**src/rtl/kbd_pkg.sv**
```systemverilog
// kbd_pkg: scancode constants, decoder state type and character translation helpers
package kbd_pkg;
  localparam logic [6:0] SC_SHIFT = 7'h0E;
  localparam logic [6:0] SC_CAPS = 7'h0F;
  localparam logic [6:0] SC_CTRL = 7'h11;
  localparam logic [6:0] SC_ALT = 7'h12;
  typedef enum logic [1:0] {IDLE, DECODE, PUSH} dec_state_t;
  function automatic logic [6:0] kbd_shift_map(input logic [6:0] c);
    if (c inside {[7'h31:7'h39]}) return c - 7'h10;
    case (c)
      7'h2D: return 7'h3D;
      7'h5E: return 7'h7E;
      7'h5C: return 7'h7C;
      7'h40: return 7'h60;
      7'h5B: return 7'h7B;
      7'h3B: return 7'h2B;
      7'h3A: return 7'h2A;
      7'h5D: return 7'h7D;
      7'h2C: return 7'h3C;
      7'h2E: return 7'h3E;
      7'h2F: return 7'h3F;
      default: return c;
    endcase
  endfunction
  function automatic logic [7:0] kbd_translate(input logic [6:0] code, input logic [3:0] mods);
    logic [6:0] c;
    logic ctl;
    ctl = code inside {7'h08, 7'h09, 7'h0A, 7'h10, [7'h13:7'h15], [7'h1C:7'h1F]};
    c = code;
    if (!ctl) begin
      if (mods[0]) c = kbd_shift_map(c);
      if (c == 7'h5F) c = mods[0] ? 7'h5F : 7'h5C;
      if (c inside {[7'h61:7'h7A]} && (mods[0] ^ mods[3])) c = c - 7'h20;
    end
    if (mods[1] && c[6]) c = c & 7'h1F;
    return {mods[2], c};
  endfunction
endpackage

```
**src/rtl/kbd_char_fifo.sv**
```systemverilog
// kbd_char_fifo: DEPTH x 8 character FIFO; head reads 0 when empty, read and write may both succeed when full
module kbd_char_fifo #(
  parameter int DEPTH = 8
) (
  input  logic                         clk,
  input  logic                         rst,
  input  logic                         wen,
  input  logic [7:0]                   wdata,
  input  logic                         ren,
  output logic [$clog2(DEPTH+1)-1:0]   len,
  output logic                         full,
  output logic [7:0]                   head
);
  localparam int AW = $clog2(DEPTH);
  localparam int LW = $clog2(DEPTH + 1);
  logic [7:0] mem [DEPTH];
  logic [AW-1:0] wp, rp;
  logic do_r, do_w;
  assign full = len == LW'(DEPTH);
  assign do_r = ren && len != '0;
  assign do_w = wen && (!full || do_r);
  assign head = len == '0 ? 8'h00 : mem[rp];
  // Pointers wrap naturally since DEPTH is a power of two
  always_ff @(posedge clk)
    if (rst) begin
      wp <= '0;
      rp <= '0;
      len <= '0;
    end else begin
      if (do_w) wp <= wp + 1'b1;
      if (do_r) rp <= rp + 1'b1;
      len <= len + LW'(do_w) - LW'(do_r);
    end
  // Storage needs no reset; occupancy is governed by len
  always_ff @(posedge clk)
    if (do_w) mem[wp] <= wdata;
endmodule

```
**src/rtl/kbd_decoder.sv**
```systemverilog
// kbd_decoder: scancode decoder with modifier tracking and character FIFO; autorepeat enabled by KBD_AUTOREPEAT_EN
module kbd_decoder
  import kbd_pkg::*;
#(
  parameter int          FIFO_DEPTH    = 8,
  parameter logic [23:0] REPEAT_DELAY  = 24'd13_500_000,
  parameter logic [23:0] REPEAT_PERIOD = 24'd2_700_000
) (
  input  logic                              clk,
  input  logic                              rst,
  input  logic                              kbc_len,
  output logic                              kbc_ren,
  input  logic [7:0]                        kbc_data,
  output logic [$clog2(FIFO_DEPTH+1)-1:0]   char_len,
  input  logic                              char_ren,
  output logic [7:0]                        char_out,
  output logic [3:0]                        mod_state,
  output logic                              overflow,
  input  logic                              ovf_clr
);
  dec_state_t state, state_n;
  logic [7:0] sc, ch, ch_n, rep_char, wdata;
  logic [6:0] code;
  logic [3:0] mods;
  logic rel, emit, is_mod, push_w, rep_w, wen, full;
  assign code = sc[6:0];
  assign rel = sc[7];
  assign is_mod = code inside {SC_SHIFT, SC_CTRL, SC_ALT, SC_CAPS};
  assign ch_n = kbd_translate(code, mods);
  assign mod_state = mods;
  assign push_w = state == PUSH && emit;
  assign wen = push_w | rep_w;
  assign wdata = push_w ? ch : rep_char;
  // State register
  always_ff @(posedge clk) state <= rst ? IDLE : state_n;
  // Next state; the controller is read only from IDLE and never during reset
  always_comb begin
    state_n = state == IDLE ? (kbc_len ? DECODE : IDLE) : state == DECODE ? PUSH : IDLE;
    kbc_ren = !rst && state == IDLE && kbc_len;
  end
  // Latch the scancode, then decode it: modifiers update and the character is held for PUSH
  always_ff @(posedge clk)
    if (rst) begin
      sc <= '0;
      ch <= '0;
      emit <= 1'b0;
      mods <= '0;
    end else begin
      if (kbc_ren) sc <= kbc_data;
      if (state == DECODE) begin
        emit <= !rel && !is_mod;
        ch <= ch_n;
        mods[0] <= code == SC_SHIFT ? !rel : mods[0];
        mods[1] <= code == SC_CTRL ? !rel : mods[1];
        mods[2] <= code == SC_ALT ? !rel : mods[2];
        mods[3] <= code == SC_CAPS && !rel ? !mods[3] : mods[3];
      end
    end
  kbd_char_fifo #(.DEPTH(FIFO_DEPTH)) u_fifo (
    .clk  (clk),
    .rst  (rst),
    .wen  (wen),
    .wdata(wdata),
    .ren  (char_ren),
    .len  (char_len),
    .full (full),
    .head (char_out)
  );
  // Sticky overflow; a dropping write beats a simultaneous clear
  always_ff @(posedge clk)
    overflow <= rst ? 1'b0 : (wen && full && !char_ren) ? 1'b1 : ovf_clr ? 1'b0 : overflow;
`ifdef KBD_AUTOREPEAT_EN
  logic armed, pend, rep_due;
  logic [6:0] rep_code;
  logic [23:0] timer;
  assign rep_due = armed && (timer == '0 || pend);
  assign rep_w = rep_due && state != PUSH;
  // Arm on an emitted press, disarm on any other press or release of the armed key; a repeat that lands on PUSH waits a cycle
  always_ff @(posedge clk)
    if (rst) begin
      armed <= 1'b0;
      pend <= 1'b0;
      rep_code <= '0;
      rep_char <= '0;
      timer <= '0;
    end else if (state == DECODE && !rel && !is_mod) begin
      armed <= 1'b1;
      pend <= 1'b0;
      rep_code <= code;
      rep_char <= ch_n;
      timer <= REPEAT_DELAY;
    end else if (state == DECODE && (!rel || code == rep_code)) begin
      armed <= 1'b0;
      pend <= 1'b0;
    end else begin
      pend <= rep_due && state == PUSH;
      timer <= timer == '0 ? REPEAT_PERIOD - 24'd1 : timer - 24'd1;
    end
`else
  logic unused_rep;
  assign unused_rep = ^{REPEAT_DELAY, REPEAT_PERIOD};
  assign rep_w = 1'b0;
  assign rep_char = 8'h00;
`endif
endmodule

```
**config.mk**
```make
export PLATFORM = asap7
export DESIGN_NAME = kbd_decoder
export DESIGN_NICKNAME = d
export VERILOG_FILES = /design/src/rtl/kbd_pkg.sv /design/src/rtl/kbd_char_fifo.sv /design/src/rtl/kbd_decoder.sv
export SDC_FILE = /design/constraint.sdc
export NUM_CORES = 1
export LEC_CHECK = 0
export BUFFER_PORTS_ARGS = -buffer_cell BUFx2_ASAP7_75t_R
export CORE_UTILIZATION = 60
export CORNER = TC
export DETAILED_ROUTE_END_ITERATION = 10
export PLACE_DENSITY = 0.8
export SLEW_MARGIN = 20
export SYNTH_ARGS = -nofsm -noshare
export SYNTH_HDL_FRONTEND = slang
export SYNTH_SLANG_ARGS = --single-unit
```
**constraint.sdc**
```tcl
# times in ps, capacitances in fF
create_clock -name clk -period 555 [get_ports clk]
set_input_delay 55.5 -clock clk [delete_from_list [all_inputs] [get_ports clk]]
set_output_delay 55.5 -clock clk [all_outputs]
set_load 3 [all_outputs]
```
==> flow_summary.ini, run 1 <==
[global_route]
grtUsageTotal_pct = 8.71
grt_pass1_vias = 4457
grt_max_degree = 62
grt_pass1_wl_um = 2010
grt_overflow = 0

[routing]
num_vias = 4776
ant_nets = 0
via_per_inst = 7.17
drc = 0
totalWireLength_um = 1240
drt_iter0_markers = 103
routedWlPerCell_um = 1.87
first_pass_iters = 3

[floorplan]
initial_core_util_pct = 62.0
die_w_um = 13.1
io-pin-count = 31
die_area_um2 = 172
die_h_um = 13.1
rows = 40
coreArea_um2 = 120

[timing]
worstMarginPinSlew_ps = 188
setup_viol = 0
finalCritPeriodShare_pct = 78.9
max-slew-margin-rel_pct = 41.4
fin_skew_ps = 4.92
drv_slew = 0
fin_setup_tns_ps = 0
rsz0062_at_grt = no
period_needed_ps = 438
hold_violations = 0
clock.fmax_ghz = 2.28

[worst_setup_path]
worstSetupPathType = flop to output port
critPathLaunchType = flop
worstPathRequired_ps = 500
crit_path_end_kind = output port
cp.arrival_ps = 382
critical_path_peak_fanout = 17

[clock_tree]
clk_pin_slew_ps = 29
cts_setup_buffers = 0
clkSinkCount = 101
htree_levels = 3
cts_tree = done
root_buffer = BUFx4
insertion_delay_ps = 68
cts_hold_buf = 0
cts_made_buffers = 9
cts_buffer_depth = 2
post_cts_resized = 0

[final_layout]
n_antenna_cell = 0
postLayoutCoreUtil_pct = 64.4
syn_to_final_growth_pct = 3.93
final_layout_size_suffix_gt1_share_pct = 30.9
fin_nets = 595
finalNonFillerCells = 666
n_fill_cell = 623

[yosys]
netlist_area_um2 = 74.1
syn_area_per_cell_um2 = 0.129
synth.distinct_cells = 41
async_reset_ff_share_pct = 0
yosys_most_used_dff = DFFHQNx1
synth-seq-area-share_pct = 39.7
yosysWarnings = 1
synthesis.nets = 590
syn_inst = 576
yosys_register_bits = 101

[worst_hold_path]
min_path_type = primary input to flop

[placed_design]
dp_hpwl_um = 833
portBuffers = 30
place_congestion = 0.522
placed_cells = 646

[power_and_ir_drop]
powerDensity_nw_per_um2 = 7390
ir_worst_vdd_uv = 5670
p_leak_nw = 72.5

[job]
max-cap-violations = 0

[outcome]
status = finished, final reports clean
[cell type report]
cell class	count	area (um2)	share of cell area (%)
multi-input cells	368	36.9	47.9
clock buffers	14	2.23	2.90
inverters	66	2.95	3.82
well taps	80	2.33	3.03
clock inverters	2	0.175	0.227
repair buffers	35	3.00	3.90
flip-flops and latches	101	29.5	38.3
[cell families (layout without fill, tap and decap cells)]
logic type | after synthesis | count (layout) | share of synthesized area (%)
buffers and inverters | 107 | 117 | 10.5
adder cells (fa/ha/maj) | 1 | 1 | 0.275
flip-flops | 101 | 101 | 39.7
XOR/XNOR | 7 | 7 | 1.52
AO/OA/AOI/OAI | 143 | 143 | 21.3
AND/OR/NAND/NOR | 217 | 217 | 26.6
[critical path, stage by stage (launching register included)]
cell	delay [ps]
DFFHQNx1	102
INVx1	72
OA211x2	64
OR3x1	29
AND3x1	20
BUFx2	25
[final timing paths]
path	startpoint	slack (ps)	depth (start not counted)	end
setup / recovery	flop	117	5	char_out[6]
hold / removal	kbc_data[1]	5	2	sc[1]
setup reg to reg	u_fifo.len[3]	223	5	u_fifo.mem[3][1]
hold reg to reg	u_fifo.mem[0][2]	54	1	u_fifo.mem[0][2]
[per-layer routing]
layer  up-vias  wire, um  share of wire (%)  track usage (%)
M7           -         0                  0                0
M3         185       647                 52             18.8
M1        1933         -                  -                -
M2        2638       487                 39             18.4
M4          20        91                7.3             3.28
M5           0        16                1.3             1.72
M6           0         0                  0                0
[per-stage QoR]
stage               hold slack [ps]  total power [W]  area, um2  setup WS (ps)
finish                         4.65         0.000569       77.0            117
global route                  0.946         0.000584       77.0            100
CTS                            2.08         0.000565       76.3            103
detailed placement             54.6         0.000420       73.9            181
global placement               53.7         0.000418       73.9            184
floorplan                      52.2         0.000391       74.1            250
[layout by cell type (no fill, tap or decap), types with 3 or more instances in the layout]
cell type  Yosys  routed
INVx1         64      64
AND4x1         9       9
BUFx4          0       9
OR2x2          3       3
OA21x2        50      50
AND2x2        13      13
OAI21x1       12      12
OR4x1         10      10
NAND2x1      101     101
AO21x1        25      25
OR3x1         30      30
AOI21x1        3       3
XNOR2x2        6       6
AND5x1         3       3
BUFx2         22      32
OA211x2       42      42
AND3x1        17      17
NOR2x1        22      22
DFFHQNx1     101     100
[power breakdown]
group	leakage, nW	switching [W]	internal, W
sequential	22.3	0.0000197	0.000235
combinational	47.0	0.0000759	0.0000847
clock	3.29	0.0000730	0.0000810
[registers in the layout (all words and copies together) (netlist names), named ones only]
signal	flops
ch	8
u_fifo.wp	3
state	2
u_fifo.len	4
sc	8
u_fifo.rp	3
u_fifo.mem	64
overflow	1
emit	1
mod_state	4
[synthesized netlist by cell type, types with 3 or more instances]
master	count	area (um2)
DFFHQNx1	101	29.5
NAND2x1	101	8.84
INVx1	64	2.80
OA21x2	50	5.10
OA211x2	42	4.90
OR3x1	30	2.62
AO21x1	25	2.19
BUFx2	22	1.60
NOR2x1	22	1.92
AND3x1	17	1.49
AND2x2	13	1.14
OAI21x1	12	1.40
OR4x1	10	1.02
AND4x1	9	0.919
BUFx6f	9	1.31
BUFx12f	6	1.57
XNOR2x2	6	0.962
BUFx3	4	0.350
AND5x1	3	0.350
AOI21x1	3	0.350
OR2x2	3	0.262
Note: power is estimated with default switching activity, not from simulation.
==> run 2: changes to the inputs <==
- CORE_UTILIZATION: 60 -> 55
- PLACE_DENSITY: 0.8 -> 0.78
- clock period: 555 -> 355 ps (I/O delays scaled with it)
==> run 2 against run 1 <==
Compared with the run above: the run now ends with setup timing unresolved; power grew 54%; hold slack gained 0.23 ps; critical path depth is the same; first-iteration DRC count grew 11%; core utilization shrank 4.2 points; count of clock-buffer cells in the layout is the same; wire length shrank 5.3%; register-to-register slack lost 180 ps; global-route usage shrank 0.63 points; sequential power grew 54%; combinational power grew 60%; largest cell class unchanged; largest power group unchanged.
==> flow_summary.ini, run 2 (synthesized netlist as in run 1, its figures left out) <==
[final_layout]
largest_register_ffs = 64
final_layout_size_suffix_gt1_share_pct = 33.7
largestRegisters = u_fifo.mem (64), ch (8), sc (8)
syn_to_final_growth_pct = 6.45
largest-register = u_fifo.mem
final_cell_mix = NAND2x1, DFFHQNx1, INVx1
fin_nets = 621
n_antenna_cell = 0
final_common_cell = NAND2x1
final_area_um2 = 78.9
finalNonFillerCells = 695

[power_and_ir_drop]
combPwrFrac_pct = 29.5
p_seq_share_pct = 44.8
swShare_pct = 29.4
clkPwrFrac_pct = 25.7
ir_worst_vdd_uv = 3890
p_leak_nw = 75.1
powerDensity_nw_per_um2 = 11100
power.switching_w = 0.000257
p_int_w = 0.000617

[floorplan]
coreArea_um2 = 131
io-pin-count = 31
initial_core_util_pct = 56.5
die_area_um2 = 185
die_w_um = 13.6
rows = 42
die_h_um = 13.6

[routing]
wl_m4_um = 104
via_per_inst = 6.88
wl_m3_um = 586
first_pass_iters = 2
drt_iter0_markers = 114
drc = 0
ant_nets = 0
routedWlPerCell_um = 1.69
num_vias = 4785
totalWireLength_um = 1180
wl_m2_um = 469

[worst_hold_path]
hp-start = kbc_data[1]
holdPathEnd = sc[1]
min_path_type = primary input to flop
hold_depth = 3

[worst_setup_path]
critical_path_peak_fanout = 52
worstSetupPathType = flop to output port
crit_slowest_cell = DFFHQNx2
cp.arrival_ps = 323
r2r_start = u_fifo.len[2]
crit_path_end_kind = output port
r2r_cells = 8
critPathLaunchType = flop
cp_cell_sequence = BUFx24 > OA211x2 > OR3x1 > AND3x1 > BUFx2
cpPeakStageDelay_ps = 73
worstPathRequired_ps = 320
r2r-end = u_fifo.len[2]
rrSetupSlack_ps = 38

[timing]
drv_slew = 0
setup_viol = 4
clock.fmax_ghz = 2.79
fin_ws_ps = -3.78
hold_ws_ps = 4.88
period_needed_ps = 359
fin_skew_ps = 4.09
rsz0062_at_grt = no
hold_violations = 0
worstMarginPinSlew_ps = 141
fin_setup_tns_ps = -9.43
finalCritPeriodShare_pct = 101
max-slew-margin-rel_pct = 55.9

[global_route]
grt_pass1_vias = 4396
grt_overflow = 0
grt_max_degree = 53
grtUsageTotal_pct = 8.08
grt_pass1_wl_um = 1930

[outcome]
status = finished, violations left
violations = setup timing

[clock_tree]
cts_tree = done
clk_pin_slew_ps = 29
root_buffer = BUFx4
insertion_delay_ps = 66
cts_buffer_depth = 2
htree_levels = 3
post_cts_resized = 0
cts_made_buffers = 9
clkSinkCount = 101

[placed_design]
portBuffers = 30
placed_cells = 661
place_congestion = 0.513
place_area_um2 = 75.3
dp_hpwl_um = 827

[job]
max-cap-violations = 0
[run 2: cell types whose count changed in the layout (fill, tap and decap cells not counted), sizes merged]
cell,change
INV,-1
BUF,+26
[run 2: final cells by class]
type	count	area (um2)
Sequential cell	101	29.5
Timing Repair Buffer	61	4.99
Tap cell	84	2.45
Clock inverter	1	0.0729
Inverter	66	2.95
Fill cell	687	52.2
Multi-Input combinational cell	368	36.9
Clock buffer	14	2.10
[run 2: power by group through the flow]
stage | combinational, W | clock (W) | sequential [W]
detailed placement | 0.000249 | 0 | 0.000410
global placement | 0.000247 | 0 | 0.000409
CTS | 0.000258 | 0.000227 | 0.000392
finish | 0.000258 | 0.000225 | 0.000392
floorplan | 0.000211 | 0 | 0.000399
global route | 0.000270 | 0.000236 | 0.000393
[run 2: metrics by stage]
| stage | setup WS (ps) | power [W] | utilization, % |
|---|---|---|---|
| floorplan | 50.3 | 0.000611 | - |
| global placement | 43.4 | 0.000656 | 57.5 |
| detailed placement | 37.0 | 0.000660 | 57.5 |
| CTS | 13.8 | 0.000876 | 59.8 |
| global route | 1.38 | 0.000899 | 60.2 |
| finish | -3.78 | 0.000874 | 60.2 |
[run 2: worst max path at each step]
stage,slack (ps),start,end,cells after the start
after CTS,14,flop,char_out[3],5
after detailed placement,37,u_fifo.len[2],u_fifo.len[2],8
after global routing,1,flop,char_out[6],6
final,-4,flop,char_out[3],5
after floorplan,50,u_fifo.len[2],u_fifo.len[2],8
after global placement,43,u_fifo.len[2],u_fifo.len[2],8
[run 2: repair_timing]
action                                 4_1_cts  5_1_grt
endpoints found under the hold margin       13        7
setup endpoints to repair                    8        0
setup buffers                                1        0
hold buffers                                11        7
[run 2: layer usage]
metal / up-vias / global-route usage [%] / part of all wire [%]
M1: 1984 / - / -
M2: 2590 / 17.7 / 40
M3: 192 / 16.6 / 50
M4: 19 / 3.38 / 8.8
M5: 0 / 1.68 / 1.4
M6: 0 / 0 / 0
M7: - / 0 / 0
[run 2: critical path, delay by kind of cell (launching register included)]
kind | cells | cell delay (ps)
compound gates | 1 | 49
buf+inv | 2 | 61
flops | 1 | 73
simple gates | 2 | 51
==> run 3: changes to the inputs <==
--- a/config.mk
+++ b/config.mk
@@ -11,4 +11,5 @@
 export DETAILED_ROUTE_END_ITERATION = 10
 export PLACE_DENSITY = 0.78
+export RECOVER_POWER = 25
 export SLEW_MARGIN = 20
 export SYNTH_ARGS = -nofsm -noshare
==> constraint.sdc (replaced) <==
# times in ps, capacitances in fF
create_clock -name clk -period 355 [get_ports clk]
set_input_delay 35.5 -clock clk [delete_from_list [all_inputs] [get_ports clk]]
set_output_delay 35.5 -clock clk [all_outputs]
set_load 5 [all_outputs]
==> run 3 against run 2 <==
Compared with the run above: the flow now finishes without violations; count of clock-buffer cells in the layout did not move; sequential share of layout area rose by 0.33 points; clock power barely moved; sequential power barely moved; register-to-register slack barely moved; via count fell by 1.3%.
==> flow_summary.ini, run 3 (synthesized netlist as in run 1, its figures left out) <==
[outcome]
status = finished, final reports clean

[power_and_ir_drop]
p_leak_nw = 74.0
ir_worst_vdd_uv = 5280
powerDensity_nw_per_um2 = 11400
total_power_w = 0.000890

[routing]
drc = 0
ant_nets = 0
first_pass_iters = 3
totalWireLength_um = 1180
via_per_inst = 6.87
drt_iter0_markers = 53
routedWlPerCell_um = 1.72
num_vias = 4724

[worst_setup_path]
crit_buf_inv = 2
worstSetupPathType = flop to output port
r2r_start = u_fifo.len[2]
critPathLaunchType = flop
cp.arrival_ps = 315
critical_path_peak_fanout = 64
crit_slowest_cell = DFFHQNx2
worstPathRequired_ps = 320
crit_path_end_kind = output port
r2r_cells = 8
cp_cell_sequence = BUFx16f > OA211x2 > OR3x1 > AND3x1 > BUFx2
r2r-end = u_fifo.len[2]
crit_family = flip-flops
cpPeakStageDelay_ps = 68
rrSetupSlack_ps = 38

[clock_tree]
htree_levels = 3
clk_pin_slew_ps = 28
root_buffer = BUFx4
clkSinkCount = 101
cts_made_buffers = 9
cts_tree = done
insertion_delay_ps = 65
cts_buffer_depth = 2

[placed_design]
place_area_um2 = 75.0
post-place-ws_ps = 36.8
portBuffers = 30
dp_hpwl_um = 825
place_congestion = 0.514

[final_layout]
largest-register = u_fifo.mem
syn_to_final_growth_pct = 5.51
largestRegisters = u_fifo.mem (64), ch (8), sc (8)
final_common_cell = NAND2x1
largest_register_ffs = 64
fin_nets = 614
n_antenna_cell = 0
postLayoutCoreUtil_pct = 59.7
final_cell_mix = NAND2x1, DFFHQNx1, INVx1
final_layout_size_suffix_gt1_share_pct = 32.6
final_area_um2 = 78.2

[timing]
hold_ws_ps = 4.46
finalCritPeriodShare_pct = 98.8
period_needed_ps = 351
drv_slew = 0
max-slew-margin-rel_pct = 57.5
setup_viol = 0
worstMarginPinSlew_ps = 136
clock.fmax_ghz = 2.85
hold_violations = 0
fin_skew_ps = 4.23
fin_ws_ps = 4.16

[global_route]
grt_overflow = 0
grt_pass1_wl_um = 1980
grt_max_degree = 65
grt_pass1_vias = 4479
grtUsageTotal_pct = 8.24

[worst_hold_path]
hold_depth = 3
min_path_type = primary input to flop
holdPathEnd = sc[7]
hp-start = kbc_data[7]

[floorplan]
rows = 42
die_w_um = 13.6
die_area_um2 = 185
initial_core_util_pct = 56.5
die_h_um = 13.6
coreArea_um2 = 131
io-pin-count = 31

[job]
max-cap-violations = 0
## run 3: tightest hold or removal path, stage by stage
cell and delay [ps]:
BUFx2 15, BUFx2 17, AO21x1 19
## run 3: worst max-delay path by stage
stage	start	end	slack, ps	cells past startpoint
global placement	u_fifo.len[2]	u_fifo.len[2]	43	8
detailed placement	u_fifo.len[2]	u_fifo.len[2]	37	8
floorplan	u_fifo.len[0]	u_fifo.len[2]	41	8
finish	flop	char_out[4]	4	5
global route	flop	char_out[3]	-0.4	6
CTS	flop	char_out[3]	2	6
## run 3: report_power, final
part / total [W] / internal, W / switching, W / leakage (nW)
Sequential: 0.000391 / 0.000368 / 0.0000238 / 22.3
Clock: 0.000228 / 0.000120 / 0.000108 / 3.03
Combinational: 0.000271 / 0.000129 / 0.000142 / 48.7
Total: 0.000890 / 0.000616 / 0.000274 / 74.0
## run 3: timing repair
action                                 CTS  global route
endpoints found under the hold margin   12             1
pin swaps                                0             0
gates resized for setup                  1             4
setup buffers                            0             0
setup endpoints to repair                4             8
hold buffers                            11             1
## run 3: layout make-up
cell class                 instances  area, um2
clock buffer                      14       2.14
tap                               84       2.45
clock inverter                     1     0.0729
fill                             654       52.9
timing repair buffer              54       4.30
inverter                          66       2.92
sequential                       101       29.5
multi-input combinational        368       36.8
## run 3: metal layers
layer | part of all wire, % | track usage (%) | up-vias | routed length, um
M5 | 1.8 | 2.37 | 0 | 21
M3 | 49 | 16.8 | 173 | 583
M6 | 0 | 0 | 0 | 0
M7 | 0 | 0 | - | 0
M1 | - | - | 1970 | -
M4 | 6.3 | 2.22 | 26 | 75
M2 | 42 | 18.7 | 2555 | 502
## run 3: metrics by stage
stage,TNS (ps),cells
2_1_floorplan,0,576
3_3_place_gp,0,661
3_5_place_dp,0,661
4_1_cts,0,687
5_1_grt,-0.404,688
6_report,0,688
